`config.mk`:
```
export PLATFORM = asap7
export DESIGN_NAME = multicycle_control
export DESIGN_NICKNAME = d
export VERILOG_FILES = /design/src/rtl/multicycle_control_pkg.sv /design/src/rtl/multicycle_dispatch.sv /design/src/rtl/multicycle_control.sv
export SDC_FILE = /design/constraint.sdc
export NUM_CORES = 1
export LEC_CHECK = 0
export BUFFER_PORTS_ARGS = -buffer_cell BUFx4_ASAP7_75t_R
export CELL_PAD_IN_SITES_DETAIL_PLACEMENT = 1
export CELL_PAD_IN_SITES_GLOBAL_PLACEMENT = 2
export CORE_MARGIN = 1.2
export CORE_UTILIZATION = 30
export CORNER = BC
export CTS_CLUSTER_SIZE = 10
export DETAILED_ROUTE_END_ITERATION = 6
export GPL_TIMING_DRIVEN = 0
export PLACE_DENSITY_LB_ADDON = 0.08
export RECOVER_POWER = 25
export SKIP_CTS_REPAIR_TIMING = 1
export SLEW_MARGIN = 20
export SYNTH_ARGS = -nofsm -noshare
export SYNTH_HDL_FRONTEND = slang
export SYNTH_SLANG_ARGS = --single-unit
```
`constraint.sdc`:
```
# times in ps, capacitances in fF
create_clock -name clk -period 295 [get_ports clk]
set_input_delay 88.5 -clock clk [delete_from_list [all_inputs] [get_ports clk]]
set_output_delay 88.5 -clock clk [all_outputs]
set_load 5 [all_outputs]
```
`src/rtl/multicycle_control_pkg.sv`:
```
// Shared CPU constants for the multicycle controller: opcodes, mux/ALU encodings, states.
// MULTICYCLE_LINK_EN adds the LINK state and the linkDst control field.
package multicycle_control_pkg;

    localparam logic [5:0] OpRtype = 6'b000000;
    localparam logic [5:0] OpJ     = 6'b000010;
    localparam logic [5:0] OpJal   = 6'b000011;
    localparam logic [5:0] OpBeq   = 6'b000100;
    localparam logic [5:0] OpBne   = 6'b000101;
    localparam logic [5:0] OpAddi  = 6'b001000;
    localparam logic [5:0] OpSlti  = 6'b001010;
    localparam logic [5:0] OpAndi  = 6'b001100;
    localparam logic [5:0] OpOri   = 6'b001101;
    localparam logic [5:0] OpXori  = 6'b001110;
    localparam logic [5:0] OpLui   = 6'b001111;
    localparam logic [5:0] OpLw    = 6'b100011;
    localparam logic [5:0] OpSw    = 6'b101011;

    localparam logic [5:0] FunctJr   = 6'b001000;
    localparam logic [5:0] FunctJalr = 6'b001001;

    localparam logic [1:0] AluAdd   = 2'b00;
    localparam logic [1:0] AluSub   = 2'b01;
    localparam logic [1:0] AluFunct = 2'b10;
    localparam logic [1:0] AluImm   = 2'b11;

    localparam logic [1:0] SrcBReg    = 2'b00;
    localparam logic [1:0] SrcBFour   = 2'b01;
    localparam logic [1:0] SrcBImm    = 2'b10;
    localparam logic [1:0] SrcBBranch = 2'b11;

    localparam logic [1:0] PcAlu    = 2'b00;
    localparam logic [1:0] PcAluOut = 2'b01;
    localparam logic [1:0] PcJump   = 2'b10;
    localparam logic [1:0] PcReg    = 2'b11;

    typedef enum logic [3:0] {
        StFetch   = 4'd0,
        StDecode  = 4'd1,
        StMemAddr = 4'd2,
        StMemRead = 4'd3,
        StMemWb   = 4'd4,
        StMemWrite = 4'd5,
        StExec    = 4'd6,
        StAluWb   = 4'd7,
        StImmExec = 4'd8,
        StImmWb   = 4'd9,
        StBranch  = 4'd10,
        StJump    = 4'd11,
        StJumpReg = 4'd12,
`ifdef MULTICYCLE_LINK_EN
        StLink    = 4'd13,
`endif
        StHalt    = 4'd14
    } stateT;

    typedef enum logic [2:0] {
        ClsMem, ClsRtype, ClsJumpReg, ClsImm, ClsBranch, ClsJump, ClsIllegal
    } dispatchT;

    typedef struct packed {
        logic       pcWrite;
        logic       pcWriteCond;
        logic       pcWriteCondNe;
        logic       iorD;
        logic       memRead;
        logic       memWrite;
        logic       irWrite;
        logic       memtoReg;
        logic       regWrite;
        logic       regDst;
        logic       aluSrcA;
        logic [1:0] pcSource;
        logic [1:0] aluOp;
        logic [1:0] aluSrcB;
`ifdef MULTICYCLE_LINK_EN
        logic       linkDst;
`endif
    } ctrlT;

    // States that wait on the memory handshake and own the wait counter.
    function automatic logic isWaitState(input stateT s);
        return s inside {StFetch, StMemRead, StMemWrite};
    endfunction

endpackage

```
`src/rtl/multicycle_dispatch.sv`:
```
// Combinational opcode/funct decode into the DECODE-state dispatch class.
// With MULTICYCLE_LINK_EN, JAL/JALR dispatch to jumps that also request a link writeback.
module multicycle_dispatch
    import multicycle_control_pkg::*;
(
    input  logic [5:0] opcode,
    input  logic [5:0] funct,
    output dispatchT   cls
`ifdef MULTICYCLE_LINK_EN
    ,
    output logic       link
`endif
);

    always_comb begin
        cls = ClsIllegal;
`ifdef MULTICYCLE_LINK_EN
        link = 1'b0;
`endif
        case (opcode)
            OpLw, OpSw: cls = ClsMem;
            OpRtype: begin
                if (funct == FunctJr) begin
                    cls = ClsJumpReg;
                end else if (funct == FunctJalr) begin
`ifdef MULTICYCLE_LINK_EN
                    cls  = ClsJumpReg;
                    link = 1'b1;
`else
                    cls = ClsIllegal;
`endif
                end else begin
                    cls = ClsRtype;
                end
            end
            OpAddi, OpAndi, OpOri, OpXori, OpSlti, OpLui: cls = ClsImm;
            OpBeq, OpBne: cls = ClsBranch;
            OpJ: cls = ClsJump;
            OpJal: begin
`ifdef MULTICYCLE_LINK_EN
                cls  = ClsJump;
                link = 1'b1;
`else
                cls = ClsIllegal;
`endif
            end
            default: cls = ClsIllegal;
        endcase
    end

endmodule

```
`src/rtl/multicycle_control.sv`:
```
// Multicycle MIPS-style control FSM with memory-wait timeout and absorbing fault HALT.
// MULTICYCLE_LINK_EN adds the LINK writeback state for JAL/JALR and the linkDst output.
module multicycle_control
    import multicycle_control_pkg::*;
#(
    parameter int unsigned WAIT_LIMIT = 15
) (
    input  logic       clk,
    input  logic       rst_n,
    input  logic [5:0] opcode,
    input  logic [5:0] funct,
    input  logic       zero,
    input  logic       memReady,
    output logic       pcWrite,
    output logic       pcWriteCond,
    output logic       pcWriteCondNe,
    output logic       iorD,
    output logic       memRead,
    output logic       memWrite,
    output logic       irWrite,
    output logic       memtoReg,
    output logic       regWrite,
    output logic       regDst,
    output logic       aluSrcA,
    output logic [1:0] pcSource,
    output logic [1:0] aluOp,
    output logic [1:0] aluSrcB,
    output logic [3:0] state,
    output logic       instrDone,
    output logic       fault
`ifdef MULTICYCLE_LINK_EN
    ,
    output logic       linkDst
`endif
);

    stateT      stateQ, stateD;
    logic [3:0] waitQ, waitD, waitInc;
    logic [5:0] opQ;
    logic       instrDoneQ;
    dispatchT   cls;
    ctrlT       ctrl, ctrlGated;
    logic       unusedZero;
`ifdef MULTICYCLE_LINK_EN
    logic       linkQ, linkNew;
`endif

    // Branch qualification by zero happens in the datapath, not here.
    assign unusedZero = zero;
    assign waitInc    = waitQ + 4'd1;

    multicycle_dispatch uDispatch (
        .opcode (opcode),
        .funct  (funct),
        .cls    (cls)
`ifdef MULTICYCLE_LINK_EN
        ,
        .link   (linkNew)
`endif
    );

    always_ff @(posedge clk or negedge rst_n) begin
        if (!rst_n) begin
            stateQ     <= StFetch;
            waitQ      <= '0;
            opQ        <= '0;
            instrDoneQ <= 1'b0;
`ifdef MULTICYCLE_LINK_EN
            linkQ      <= 1'b0;
`endif
        end else begin
            stateQ     <= stateD;
            waitQ      <= waitD;
            instrDoneQ <= (stateD == StFetch) && (stateQ != StFetch);
            if (stateQ == StDecode) begin
                opQ <= opcode;
`ifdef MULTICYCLE_LINK_EN
                linkQ <= linkNew;
`endif
            end
        end
    end

    always_comb begin
        stateD = stateQ;
        case (stateQ)
            StFetch: begin
                if (memReady)                         stateD = StDecode;
                else if (waitInc == 4'(WAIT_LIMIT))   stateD = StHalt;
            end
            StDecode: begin
                case (cls)
                    ClsMem:     stateD = StMemAddr;
                    ClsRtype:   stateD = StExec;
                    ClsJumpReg: stateD = StJumpReg;
                    ClsImm:     stateD = StImmExec;
                    ClsBranch:  stateD = StBranch;
                    ClsJump:    stateD = StJump;
                    default:    stateD = StHalt;
                endcase
            end
            StMemAddr: stateD = (opQ == OpSw) ? StMemWrite : StMemRead;
            StMemRead: begin
                if (memReady)                         stateD = StMemWb;
                else if (waitInc == 4'(WAIT_LIMIT))   stateD = StHalt;
            end
            StMemWrite: begin
                if (memReady)                         stateD = StFetch;
                else if (waitInc == 4'(WAIT_LIMIT))   stateD = StHalt;
            end
            StMemWb, StAluWb, StImmWb, StBranch: stateD = StFetch;
            StExec:    stateD = StAluWb;
            StImmExec: stateD = StImmWb;
`ifdef MULTICYCLE_LINK_EN
            StJump, StJumpReg: stateD = linkQ ? StLink : StFetch;
            StLink:            stateD = StFetch;
`else
            StJump, StJumpReg: stateD = StFetch;
`endif
            default: stateD = StHalt;
        endcase

        // Counter restarts on entry to a wait state and counts memReady-low cycles there.
        waitD = waitQ;
        if ((stateD != stateQ) && isWaitState(stateD)) begin
            waitD = '0;
        end else if (isWaitState(stateQ) && !memReady) begin
            waitD = waitInc;
        end
    end

    always_comb begin
        ctrl = '0;
        case (stateQ)
            StFetch: begin
                ctrl.memRead = 1'b1;
                if (memReady) begin
                    ctrl.irWrite  = 1'b1;
                    ctrl.pcWrite  = 1'b1;
                    ctrl.aluSrcB  = SrcBFour;
                    ctrl.aluOp    = AluAdd;
                    ctrl.pcSource = PcAlu;
                end
            end
            StDecode: begin
                ctrl.aluSrcB = SrcBBranch;
                ctrl.aluOp   = AluAdd;
            end
            StMemAddr: begin
                ctrl.aluSrcA = 1'b1;
                ctrl.aluSrcB = SrcBImm;
                ctrl.aluOp   = AluAdd;
            end
            StMemRead: begin
                ctrl.memRead = 1'b1;
                ctrl.iorD    = 1'b1;
            end
            StMemWb: begin
                ctrl.regWrite = 1'b1;
                ctrl.memtoReg = 1'b1;
            end
            StMemWrite: begin
                ctrl.memWrite = 1'b1;
                ctrl.iorD     = 1'b1;
            end
            StExec: begin
                ctrl.aluSrcA = 1'b1;
                ctrl.aluSrcB = SrcBReg;
                ctrl.aluOp   = AluFunct;
            end
            StAluWb: begin
                ctrl.regWrite = 1'b1;
                ctrl.regDst   = 1'b1;
            end
            StImmExec: begin
                ctrl.aluSrcA = 1'b1;
                ctrl.aluSrcB = SrcBImm;
                ctrl.aluOp   = (opQ == OpAddi) ? AluAdd : AluImm;
            end
            StImmWb: ctrl.regWrite = 1'b1;
            StBranch: begin
                ctrl.aluSrcA       = 1'b1;
                ctrl.aluSrcB       = SrcBReg;
                ctrl.aluOp         = AluSub;
                ctrl.pcSource      = PcAluOut;
                ctrl.pcWriteCond   = (opQ == OpBeq);
                ctrl.pcWriteCondNe = (opQ == OpBne);
            end
            StJump: begin
                ctrl.pcWrite  = 1'b1;
                ctrl.pcSource = PcJump;
            end
            StJumpReg: begin
                ctrl.pcWrite  = 1'b1;
                ctrl.pcSource = PcReg;
            end
`ifdef MULTICYCLE_LINK_EN
            StLink: begin
                ctrl.regWrite = 1'b1;
                ctrl.linkDst  = (opQ == OpJal);
            end
`endif
            default: ;
        endcase
    end

    // Reset forces FETCH, whose memRead must still stay quiet while rst_n is low.
    assign ctrlGated = rst_n ? ctrl : '0;

    assign pcWrite       = ctrlGated.pcWrite;
    assign pcWriteCond   = ctrlGated.pcWriteCond;
    assign pcWriteCondNe = ctrlGated.pcWriteCondNe;
    assign iorD          = ctrlGated.iorD;
    assign memRead       = ctrlGated.memRead;
    assign memWrite      = ctrlGated.memWrite;
    assign irWrite       = ctrlGated.irWrite;
    assign memtoReg      = ctrlGated.memtoReg;
    assign regWrite      = ctrlGated.regWrite;
    assign regDst        = ctrlGated.regDst;
    assign aluSrcA       = ctrlGated.aluSrcA;
    assign pcSource      = ctrlGated.pcSource;
    assign aluOp         = ctrlGated.aluOp;
    assign aluSrcB       = ctrlGated.aluSrcB;
`ifdef MULTICYCLE_LINK_EN
    assign linkDst       = ctrlGated.linkDst;
`endif

    assign state     = stateQ;
    assign instrDone = instrDoneQ;
    assign fault     = (stateQ == StHalt);

endmodule

```
Yosys cells after proc, flatten, opt, wreduce, memory -nomap -nowiden
Cells that the tools add are included.
Widths: inputs -> output; s select.
- flip-flop bits (word level): 15
- bits of input ports: 16
- output and inout bits: 23
- word-level logic and storage cells: 93
- add/sub/neg operators: 1
- equal/unequal tests: 39
- muxes and demuxes: 28
- reduce and logical (&&, ||, !) cells: 21
- operators by type and width (cell ; number):
    $eq 6x4->1 const B ; 9
    $pmux 4 s6 ; 2
    $pmux 4 s8 ; 1
    $eq 4x4->1 const B ; 7
    $eq 6x3->1 const B ; 4
    $mux 4 ; 6
    $eq 4x3->1 const B ; 5
    $eq 6x6->1 const B ; 3
    $mux 17 ; 1
    $pmux 3 s5 ; 1
    $eq 4x2->1 const B ; 3
    $reduce_or 6->1 ; 2
    $mux 1 ; 10
    $reduce_or 2->1 ; 5
    $mux 3 ; 3
    $logic_not 4->1 ; 2
    $pmux 2 s4 ; 1
    $eq 3x2->1 const B ; 2
    $eq 3x3->1 const B ; 2
    $eq 6x2->1 const B ; 1
    $logic_not 6->1 ; 1
    $reduce_bool 3->1 ; 2
    $add 4x1->4 const B ; 1
    $eq 4x1->1 const B ; 1
    other kinds (11) ; 14

Logic depth before layout (Yosys ltp)
Gate-level depths: netlist of run 1.
- depth after elaboration: 11
- depth in mapped cells: 9
- depth with buffers taken out: 7

By module
From an unflattened synthesis of run 1, not the netlist that was laid out.
- cells, all modules: 195
- area total of the unflattened synthesis: 23.736 um2
- by module, submodules not included (module ; times used ; cells an instance ; area each (um2) ; sequential area each (um2)):
    multicycle_control ; 1 ; 172 ; 21.593 ; 5.686
    multicycle_dispatch ; 1 ; 23 ; 2.143 ; 0.000

Worst setup path before layout of run 1
No wires, ideal clock.
- path type: input -> register
- start point: input opcode[2]
- end point: register waitQ[0]
- setup time: 14.8 ps
- data arrival time: 292.9 ps
- data required time: 280.2 ps
- slack: -12.7 ps
- stages: 9
- buffers on the path: 2
- path through: BUFx6f OR5x1 OR5x1 OA22x2 AO221x1 BUFx6f XNOR2x2 AND4x1 OA211x2
- cells in the longest elaborated chain, start to end: 10
- elaborated cells between the ends (all ways): 32
- those cells by class: eq/ne: 19; mux: 4; reduce/logical: 9
- RTL lines (element ; line ; text):
    from (decl) ; multicycle_control.sv:10 ; input logic [5:0] opcode,
    $eq 6x4->1, or another cell as far along ; multicycle_dispatch.sv:20 ; case (opcode)
    $reduce_or 6->1 / $reduce_or 2->1 (equally long branches) ; multicycle_dispatch.sv:20 ;
    $pmux 3 s5 (*) ; multicycle_dispatch.sv:20 ;
    $eq 3x3->1, or another cell as far along ; multicycle_control.sv:92 ; case (cls)
    $pmux 4 s6 (*) ; multicycle_control.sv:92 ;
    $pmux 4 s8 (*) ; multicycle_control.sv:86 ; case (stateQ)
    net stateD[1] ; multicycle_control.sv:37 ; stateT stateQ, stateD;
    $eq 4x2->1, or another cell as far along ; multicycle_control_pkg.sv:83 ; return s inside {StFetch, StMemRead, StMemWrite};
    $reduce_bool 3->1 ; multicycle_control_pkg.sv:83 ;
    $logic_and 1x1->1 (*) ; multicycle_control.sv:125 ; if ((stateD != stateQ) && isWaitState(stateD)) begin
    $mux 4 / $reduce_bool 2->1 (equally long branches) ; -- ;
    to (signal assigned) ; multicycle_control.sv:73 ; waitQ <= waitD;
    to (decl) ; multicycle_control.sv:38 ; logic [3:0] waitQ, waitD, waitInc;
Mark *: on every way through the listed nets, which the timed path passes. The rest lies on a longest branch.
A chain may end at the register's enable or synchronous reset.

Final worst setup path of run 1
- start point: register stateQ[3] (netlist: state[3])
- end point: output pcWriteCondNe
- cells in the longest elaborated chain, start to end: 3
- RTL lines (element ; line ; text):
    from (decl) ; multicycle_control.sv:37 ;
    from (signal assigned) ; multicycle_control.sv:64 ; stateQ <= StFetch;
    from (signal assigned) ; multicycle_control.sv:72 ; stateQ <= stateD;
    $eq 4x4->1 ; multicycle_control.sv:134 ; case (stateQ)
    $mux 2 ; multicycle_control.sv:134 ;
    $mux 17 ; multicycle_control.sv:208 ; assign ctrlGated = rst_n ? ctrl : '0;
    to (decl) ; multicycle_control.sv:16 ; output logic pcWriteCondNe,
Every way passes these cells.

==> results.cfg, run 1 <==
[floorplan]
io_pins = 39
dieHeight_um = 10.6
die_w_um = 10.6
coreArea_sq_um = 63.4
initial_utilization_pct = 31.4
die_area_sq_um = 111
rows = 29

[sta]
fin_ws_ps = -4.82
period_minus_slack_ps = 300
worstMarginPinSlew_ps = 44.7
skew_ps = 3.32
relSlewSlack_pct = 86.0
setup_violations = 2
fin_setup_tns_ps = -8.35
final-max-slew-violation-count = 0
max_freq_mhz = 3340
finalCritPeriodShare_pct = 102
rsz0062_at_grt = true
hold_viol = 0

[status]
outcome = complete, but fails checks
violations = negative setup slack

[route]
ant_nets = 0
drt_iter0_markers = 29
via_per_inst = 6.27
routedWlPerCell_um = 1.89
route.m4.wl_um = 40
drc = 0
dr.pass1.iters = 2
via_count = 1882
wl_m2_um = 236
wl_um = 567
m3_length_um = 283

[cts]
cts_tree = built
htreeDepth = 1
clk_pin_slew_worst_paths_ps = 24
cts_buffers = 3
root_buffer = BUFx2
cts_sinks = 15
clock_latency_ps = 33
cts.path.max_buffers = 2

[yosys]
yosys_register_bits = 15
syn_area_sq_um = 19.9
synth.distinct_cells = 32
ys_seq_area_share_pct = 28.5
syn_avg_cell_area_sq_um = 0.119
synthCells = 167
synth_warnings = 1

[power]
leakage_nw = 18.9
power.density_nw_per_um2 = 30300
vdd_ir_drop_max_mv = 4.36

[cells_and_area]
final_cell_mix = BUFx4 (31), BUFx3 (19), INVx1 (17)
diodes = 0
final_common_cell = BUFx4
drive_above_1_share_pct = 51.2
stdcell_count = 300
nets = 259
area_delta_synth_final_pct = 47.8
stdcell_area_sq_um = 29.5

[grt]
grt_max_degree = 22
overflow = 0
grt_pass1_vias = 1733
grt_pass1_wl_um = 865
globalRouteTotalUtil_pct = 5.99

[placed_design]
post-place-ws_ps = -28.0
dpl-instance-area_sq_um = 25.9
gp_congestion = 0.531
place_hpwl_um = 443
port_buffers = 36
dp_cells = 275

[worst_setup_path]
max_stage_delay_ps = 52
arrival_ps = 211
cp_max_fo = 6
worst_setup_path_start_kind = flop
cp_slowest_cell = DFFASRHQNx1
crit_required_ps = 207
worst-setup-path-type = reg2out
cp-end-kind = output port
path_cells = BUFx6f > INVx6 > AND2x4 > AND3x1 > AND5x1 > AND3x1 > BUFx6f

[run]
drv_cap = 0

[min_path]
hp-class = in2async
report_power, final:
| group | leakage, nW | switching (mW) | internal (mW) |
|---|---|---|---|
| Clock | 0.359 | 0.0281 | 0.0366 |
| Combinational | 16.9 | 0.330 | 0.358 |
| Sequential | 1.66 | 0.0276 | 0.114 |
worst max-delay path, delay by kind of cell, from the launching register on:
| family | cells | cell delay (ps) |
|---|---|---|
| simple gates | 4 | 81 |
| buf+inv | 3 | 42 |
| flops | 1 | 52 |
per-layer routing:
| layer | vias up | track usage, % | share of wire [%] |
|---|---|---|---|
| M7 | - | 0 | 0 |
| M4 | 13 | 1.78 | 7.1 |
| M6 | 0 | 0 | 0 |
| M3 | 86 | 12.3 | 50 |
| M5 | 0 | 1.13 | 1.2 |
| M2 | 1057 | 13.7 | 42 |
| M1 | 726 | - | - |
stage by stage:
step	hold WS, ps	util [%]	total power, mW
after global routing	55.6	46.5	0.926
after global placement	54.7	40.9	0.697
after floorplan	51.9	-	0.592
final	56.6	46.5	0.894
after detailed placement	56.8	40.9	0.704
after CTS	56.9	41.6	0.769
layout make-up:
class	count	area [sq um]
fill	455	33.9
multi-input combinational	120	12.9
sequential	15	5.69
timing repair buffer	57	5.69
tap	58	1.69
buffer	10	1.31
inverter	21	1.09
tie	15	0.656
clock buffer	4	0.452
cells in the mapped netlist:
cell type / count / area [sq um]
AND3x1: 11 / 0.962
BUFx6f: 2 / 0.292
AO221x1: 2 / 0.292
OR2x2: 9 / 0.787
OA21x2: 7 / 0.714
AOI221x1: 1 / 0.204
OA31x2: 1 / 0.219
OR5x1: 3 / 0.350
XNOR2x2: 2 / 0.321
OA22x2: 1 / 0.146
INVx2: 1 / 0.0583
OR3x1: 5 / 0.437
OR4x1: 5 / 0.510
NAND2x1: 11 / 0.962
AO32x1: 2 / 0.233
AND2x2: 16 / 1.40
OAI21x1: 4 / 0.467
XOR2x2: 3 / 0.481
AO21x1: 10 / 0.875
AND4x1: 7 / 0.714
AO22x1: 2 / 0.262
INVx1: 20 / 0.875
TIEHIx1: 1 / 0.0437
OA211x2: 5 / 0.583
NOR2x1: 6 / 0.525
AND5x1: 3 / 0.350
BUFx2: 6 / 0.437
BUFx3: 2 / 0.175
AOI21x1: 1 / 0.117
AO33x2: 2 / 0.292
DFFASRHQNx1: 15 / 5.69
AOI211x1: 1 / 0.175
worst paths after layout:
check | startpoint | endpoint | slack [ps] | cells past startpoint
worst max-delay path | state[3]$_DFF_PN0_ | pcWriteCondNe | -5 | 7
worst min-delay path | rst_n | waitQ[1]$_DFFE_PN0P_ | 57 | 1
worst max register to register | state[2]$_DFF_PN0_ | waitQ[0]$_DFFE_PN0P_ | 25 | 10
worst min register to register | opQ[1]$_DFFE_PN0P_ | opQ[1]$_DFFE_PN0P_ | 57 | 2
max in group asynchronous | rst_n | opQ[1]$_DFFE_PN0P_ | 223 | 1
min in group clk | opQ[1]$_DFFE_PN0P_ | opQ[1]$_DFFE_PN0P_ | 57 | 2
state kept, by name, indices dropped and copies added (netlist names):
name and flops:
opQ 6, state 4, waitQ 4, instrDone 1
cells by family (layout without fill, tap and decap cells):
group	after synthesis	in the layout	synth area share (%)
buffers and inverters	31	92	9.21
other	1	15	0.219
flip-flops	15	15	28.5
XOR/XNOR	5	5	4.02
AO/OA/AOI/OAI	39	39	23.0
AND/OR/NAND/NOR	76	76	35.1
Power figures use the tool's default switching activity.
==> inputs of run 2 (changes only) <==
--- a/config.mk
+++ b/config.mk
@@ -5,11 +5,12 @@
 export SDC_FILE = /design/constraint.sdc
 export NUM_CORES = 1
 export LEC_CHECK = 0
+export ABC_AREA = 1
 export BUFFER_PORTS_ARGS = -buffer_cell BUFx4_ASAP7_75t_R
 export CELL_PAD_IN_SITES_DETAIL_PLACEMENT = 1
 export CELL_PAD_IN_SITES_GLOBAL_PLACEMENT = 2
 export CORE_MARGIN = 1.2
-export CORE_UTILIZATION = 30
+export CORE_UTILIZATION = 31
 export CORNER = BC
 export CTS_CLUSTER_SIZE = 10
 export DETAILED_ROUTE_END_ITERATION = 6
==> results.cfg, run 2 <==
[status]
outcome = complete, no violations

[cts]
cts_sinks = 15
clk_pin_slew_worst_paths_ps = 23
htreeDepth = 1
root_buffer = BUFx2
cts.path.max_buffers = 2
clock_latency_ps = 33
cts_buffers = 3
cts_tree = built

[route]
drc = 0
routedWlPerCell_um = 1.50
wl_um = 546
via_per_inst = 5.24
ant_nets = 0
via_count = 1913
drt_iter0_markers = 15
dr.pass1.iters = 2

[yosys]
ys_seq_area_share_pct = 22.0
yosysTopAreaCellShare_pct = 22.0
yosysMostFrequentCell = NOR2x1
synthCells = 225
yosys_most_used_dff = DFFASRHQNx1
ys_async_sr_fraction_pct = 100
synth.area.top_cells = DFFASRHQNx1 (22%), NOR2x1 (14%), NAND2x1 (6.4%), AOI21x1 (6.3%), NOR2x2 (6.2%)
synth.distinct_cells = 29
yosys_register_bits = 15
synth_commonest_cells = NOR2x1 (42), INVx1 (34), NAND2x1 (19)
syn_avg_cell_area_sq_um = 0.115
syn_area_sq_um = 25.8
synth_largest_area_cell = DFFASRHQNx1
synth_warnings = 1

[power]
vdd_ir_drop_max_mv = 4.87
power.density_nw_per_um2 = 27100
p_total_mw = 0.938
leakage_nw = 20.9

[sta]
relSlewSlack_pct = 86.5
setup_violations = 0
worstMarginPinSlew_ps = 43.1
finalCritPeriodShare_pct = 97.3
final-max-slew-violation-count = 0
period_minus_slack_ps = 287
hold_viol = 0
whs_ps = 50.6
max_freq_mhz = 3480
fin_setup_tns_ps = 0
skew_ps = 3.64

[grt]
grt_pass1_wl_um = 889
grt_pass1_vias = 1875
grt_max_degree = 21
globalRouteTotalUtil_pct = 5.04
overflow = 0

[worst_setup_path]
worst_setup_path_start_kind = flop
r2r_slack_ps = 61
r2r-end = waitQ[3]$_DFFE_PN0P_
crit_required_ps = 207
arrival_ps = 199
cp_max_fo = 4
r2r_cells = 12
cp-end-kind = output port
worst-setup-path-type = reg2out
timing.rr.start = state[1]$_DFF_PN0_

[cells_and_area]
drive_above_1_share_pct = 38.5
top_register = opQ
diodes = 0
stdcell_area_sq_um = 34.7
nets = 316
area_delta_synth_final_pct = 34.1
final_common_cell = NOR2x1
n_fill_cell = 565
final_cell_mix = NOR2x1 (41), BUFx4 (34), INVx1 (32)
largest_reg_flops = 6

[min_path]
hold_depth = 2
holdCritStartpoint = opQ[2]$_DFFE_PN0P_
hp-class = reg2reg
hold_end = opQ[2]$_DFFE_PN0P_

[floorplan]
dieHeight_um = 11.5
die_w_um = 11.5
io_pins = 39
die_area_sq_um = 133
initial_utilization_pct = 32.0
coreArea_sq_um = 80.8
rows = 33

[placed_design]
port_buffers = 36
place_hpwl_um = 449
gp_congestion = 0.528
dpl-instance-area_sq_um = 32.0

[run]
drv_cap = 0
## run 2: cell count changes in the layout (fill, tap and decap cells not counted), moves of 6 or more
| cell | before | now |
|---|---|---|
| NAND3x1 | 0 | 9 |
| OAI21x1 | 4 | 10 |
| NOR2x1 | 4 | 41 |
| AOI21x1 | 1 | 14 |
| NOR2x2 | 2 | 12 |
| NAND2x1 | 10 | 19 |
| AND4x1 | 7 | 0 |
| INVx1 | 17 | 32 |
| OR2x2 | 9 | 0 |
## run 2: worst max-delay path by stage
| stage | end | slack [ps] | from | depth (start not counted) |
|---|---|---|---|---|
| after floorplan | pcWriteCond | 24 | state[0]$_DFF_PN0_ | 5 |
| after global placement | aluOp[1] | 4 | state[0]$_DFF_PN0_ | 7 |
| after detailed placement | aluOp[1] | 4 | state[0]$_DFF_PN0_ | 7 |
| after CTS | aluOp[1] | -37 | state[0]$_DFF_PN0_ | 7 |
| after global routing | aluSrcB[1] | -0.2 | state[0]$_DFF_PN0_ | 10 |
| final | aluSrcB[1] | 8 | state[0]$_DFF_PN0_ | 10 |
## run 2: cell type report
type / instances / area (sq um) / share of cell area, %
clock buffer: 4 / 0.452 / 1.30
tap: 66 / 1.92 / 5.55
timing repair buffer: 57 / 5.74 / 16.6
tie: 15 / 0.656 / 1.89
multi-input combinational: 158 / 17.2 / 49.7
buffer: 5 / 0.583 / 1.68
inverter: 45 / 2.39 / 6.90
sequential: 15 / 5.69 / 16.4
## run 2: worst max-delay path: stages (launching register included)
cell,delay (ps)
DFFASRHQNx1,48
BUFx6f,18
INVx6,5
NOR2x2,11
BUFx6f,15
INVx4,6
NOR2x2,10
INVx3,8
NAND2x1,6
OA21x2,16
BUFx4,21
## run 2: kinds of logic after synthesis
group | after synthesis | share of synthesized area, %
flip-flops | 15 | 22.0
XOR/XNOR | 4 | 2.48
AO/OA/AOI/OAI | 43 | 17.9
buffers and inverters | 51 | 11.8
AND/OR/NAND/NOR | 111 | 45.6
other | 1 | 0.169
## run 2: per-stage QoR
| step | setup slack (ps) | util, % | std cells |
|---|---|---|---|
| 2_1_floorplan | 23.5 | - | 239 |
| 4_1_cts | -36.6 | 40.2 | 345 |
| 3_3_place_gp | 4.02 | 39.6 | 341 |
| 6_report | 7.88 | 42.9 | 365 |
| 3_5_place_dp | 4.02 | 39.6 | 341 |
| 5_1_grt | -0.197 | 42.9 | 365 |
## run 2: layer usage
metal / GRT usage, % / part of all wire, % / routed length (um)
M7: 0 / 0 / 0
M3: 9.21 / 46 / 253
M4: 1.40 / 4.6 / 25
M2: 12.5 / 46 / 249
M6: 0 / 0 / 0
M5: 1.47 / 3.3 / 18
## run 2: report_power, final
group	internal (mW)	leakage [nW]	switching, mW
clock	0.0365	0.359	0.0266
combinational	0.314	18.9	0.422
sequential	0.114	1.65	0.0244
total	0.464	20.9	0.473
==> inputs of run 3 (changes only) <==
--- a/config.mk
+++ b/config.mk
@@ -10,7 +10,7 @@
 export CELL_PAD_IN_SITES_DETAIL_PLACEMENT = 1
 export CELL_PAD_IN_SITES_GLOBAL_PLACEMENT = 2
 export CORE_MARGIN = 1.2
-export CORE_UTILIZATION = 31
+export CORE_UTILIZATION = 38
 export CORNER = BC
 export CTS_CLUSTER_SIZE = 10
 export DETAILED_ROUTE_END_ITERATION = 6
==> constraint.sdc (replaced) <==
# times in ps, capacitances in fF
create_clock -name clk -period 370 [get_ports clk]
set_input_delay 111 -clock clk [delete_from_list [all_inputs] [get_ports clk]]
set_output_delay 111 -clock clk [all_outputs]
set_load 5 [all_outputs]
==> results.cfg, run 3 (same netlist as run 2, synthesis figures left out) <==
[status]
outcome = complete, no violations

[sta]
max_freq_mhz = 2860
finalCritPeriodShare_pct = 94.4
hold_viol = 0
setup_violations = 0
period_minus_slack_ps = 349
fin_ws_ps = 20.6
worstMarginPinSlew_ps = 81.4
relSlewSlack_pct = 74.6
rsz0062_at_grt = false
skew_ps = 2.83
final-max-slew-violation-count = 0
fin_setup_tns_ps = 0

[power]
clkPwrFrac_pct = 7.5
vdd_ir_drop_max_mv = 4.00
p_total_mw = 0.674
combPwrFrac_pct = 75.1
power.density_nw_per_um2 = 20900
leakage_nw = 18.7
p_switching_mw = 0.359
p_sw_share_pct = 53.3
internal_power_mw = 0.315
seq_power_share_pct = 17.4

[worst_setup_path]
cp_max_fo = 6
arrival_ps = 238
r2r_cells = 8
crit_required_ps = 259
worst-setup-path-type = reg2out
worst_setup_path_start_kind = flop
cp-end-kind = output port
r2r-end = waitQ[2]$_DFFE_PN0P_
r2r_slack_ps = 123
timing.rr.start = state[0]$_DFF_PN0_

[placed_design]
post-place-ws_ps = 38.9
place_hpwl_um = 441
port_buffers = 36
gp_congestion = 0.554

[cells_and_area]
area_delta_synth_final_pct = 24.8
diodes = 0
n_fill_cell = 494
nets = 296
largest_reg_flops = 6
final_common_cell = NOR2x1
final_cell_mix = NOR2x1 (42), BUFx4 (35), INVx1 (34)
top_register = opQ
drive_above_1_share_pct = 32.6

[cts]
clk_pin_slew_worst_paths_ps = 22
cts.path.max_buffers = 2
cts_tree = built
cts_sinks = 15
root_buffer = BUFx2
cts_buffers = 3
htreeDepth = 1
clock_latency_ps = 33

[route]
dr.pass1.iters = 3
via_count = 1856
ant_nets = 0
wl_um = 507
via_per_inst = 5.51
routedWlPerCell_um = 1.50
drt_iter0_markers = 20
drc = 0

[grt]
grt_pass1_vias = 1859
grt_max_degree = 21
globalRouteTotalUtil_pct = 5.69
overflow = 0
grt_pass1_wl_um = 824

[floorplan]
die_w_um = 10.6
die_area_sq_um = 113
coreArea_sq_um = 63.8
rows = 29
io_pins = 39
initial_utilization_pct = 40.5
dieHeight_um = 10.6

[min_path]
hold_end = opQ[2]$_DFFE_PN0P_
hold_depth = 2
holdCritStartpoint = opQ[2]$_DFFE_PN0P_
hp-class = reg2reg

[run]
drv_cap = 0
-- run 3: cell types whose count changed in the layout (fill, tap and decap cells not counted), sizes merged --
cell | before | now
BUF | 66 | 46
-- run 3: layout make-up --
class,instances,area [sq um],share of cell area [%]
plain buffers,6,0.700,2.17
clock buffers,4,0.452,1.40
inverters,45,2.35,7.28
multi-input cells,158,17.1,52.9
flip-flops and latches,15,5.69,17.6
well taps,58,1.69,5.25
tie cells,15,0.656,2.04
repair buffers,36,3.65,11.3
-- run 3: metrics by stage --
| stage | hold slack, ps | cells | utilization (%) | area [sq um] |
|---|---|---|---|---|
| after floorplan | 48.4 | 239 | - | 26.4 |
| after global placement | 50.2 | 333 | 49.8 | 31.8 |
| after detailed placement | 50.3 | 333 | 49.8 | 31.8 |
| after CTS | 50.6 | 337 | 50.5 | 32.3 |
| after global routing | 53.0 | 337 | 50.5 | 32.2 |
| final | 50.5 | 337 | 50.5 | 32.2 |
-- run 3: how the worst max path moves through the flow --
stage / startpoint / end / slack [ps] / cells after the start
finish: state[0]$_DFF_PN0_ / aluOp[1] / 21 / 7
global route: state[0]$_DFF_PN0_ / aluOp[1] / 12 / 7
CTS: state[0]$_DFF_PN0_ / aluOp[1] / 19 / 7
detailed placement: rst_n / regWrite / 39 / 5
global placement: rst_n / regWrite / 39 / 5
floorplan: memReady / aluSrcB[0] / 67 / 3
-- run 3: power by group through the flow --
stage / clock (mW) / sequential, mW / combinational [mW]
floorplan: 0 / 0.117 / 0.426
global placement: 0 / 0.119 / 0.510
detailed placement: 0 / 0.119 / 0.511
CTS: 0.0517 / 0.118 / 0.513
global route: 0.0535 / 0.119 / 0.533
finish: 0.0506 / 0.117 / 0.507
-- run 3: critical path, stage by stage (launching register included) --
cell and delay [ps]:
DFFASRHQNx1 77, NAND2x2 32, INVx1 14, AND2x2 19
INVx1 12, AO21x1 18, AOI21x1 8, BUFx4 23
-- run 3: routing by layer --
layer  vias to the layer above  routed length (um)  global-route usage (%)
M6                           0                   0                       0
M5                           0                  15                    1.60
M7                           -                   0                       0
M4                          15                  35                    1.76
M1                         785                   -                       -
M3                          63                 233                    11.2
M2                         993                 222                    13.0
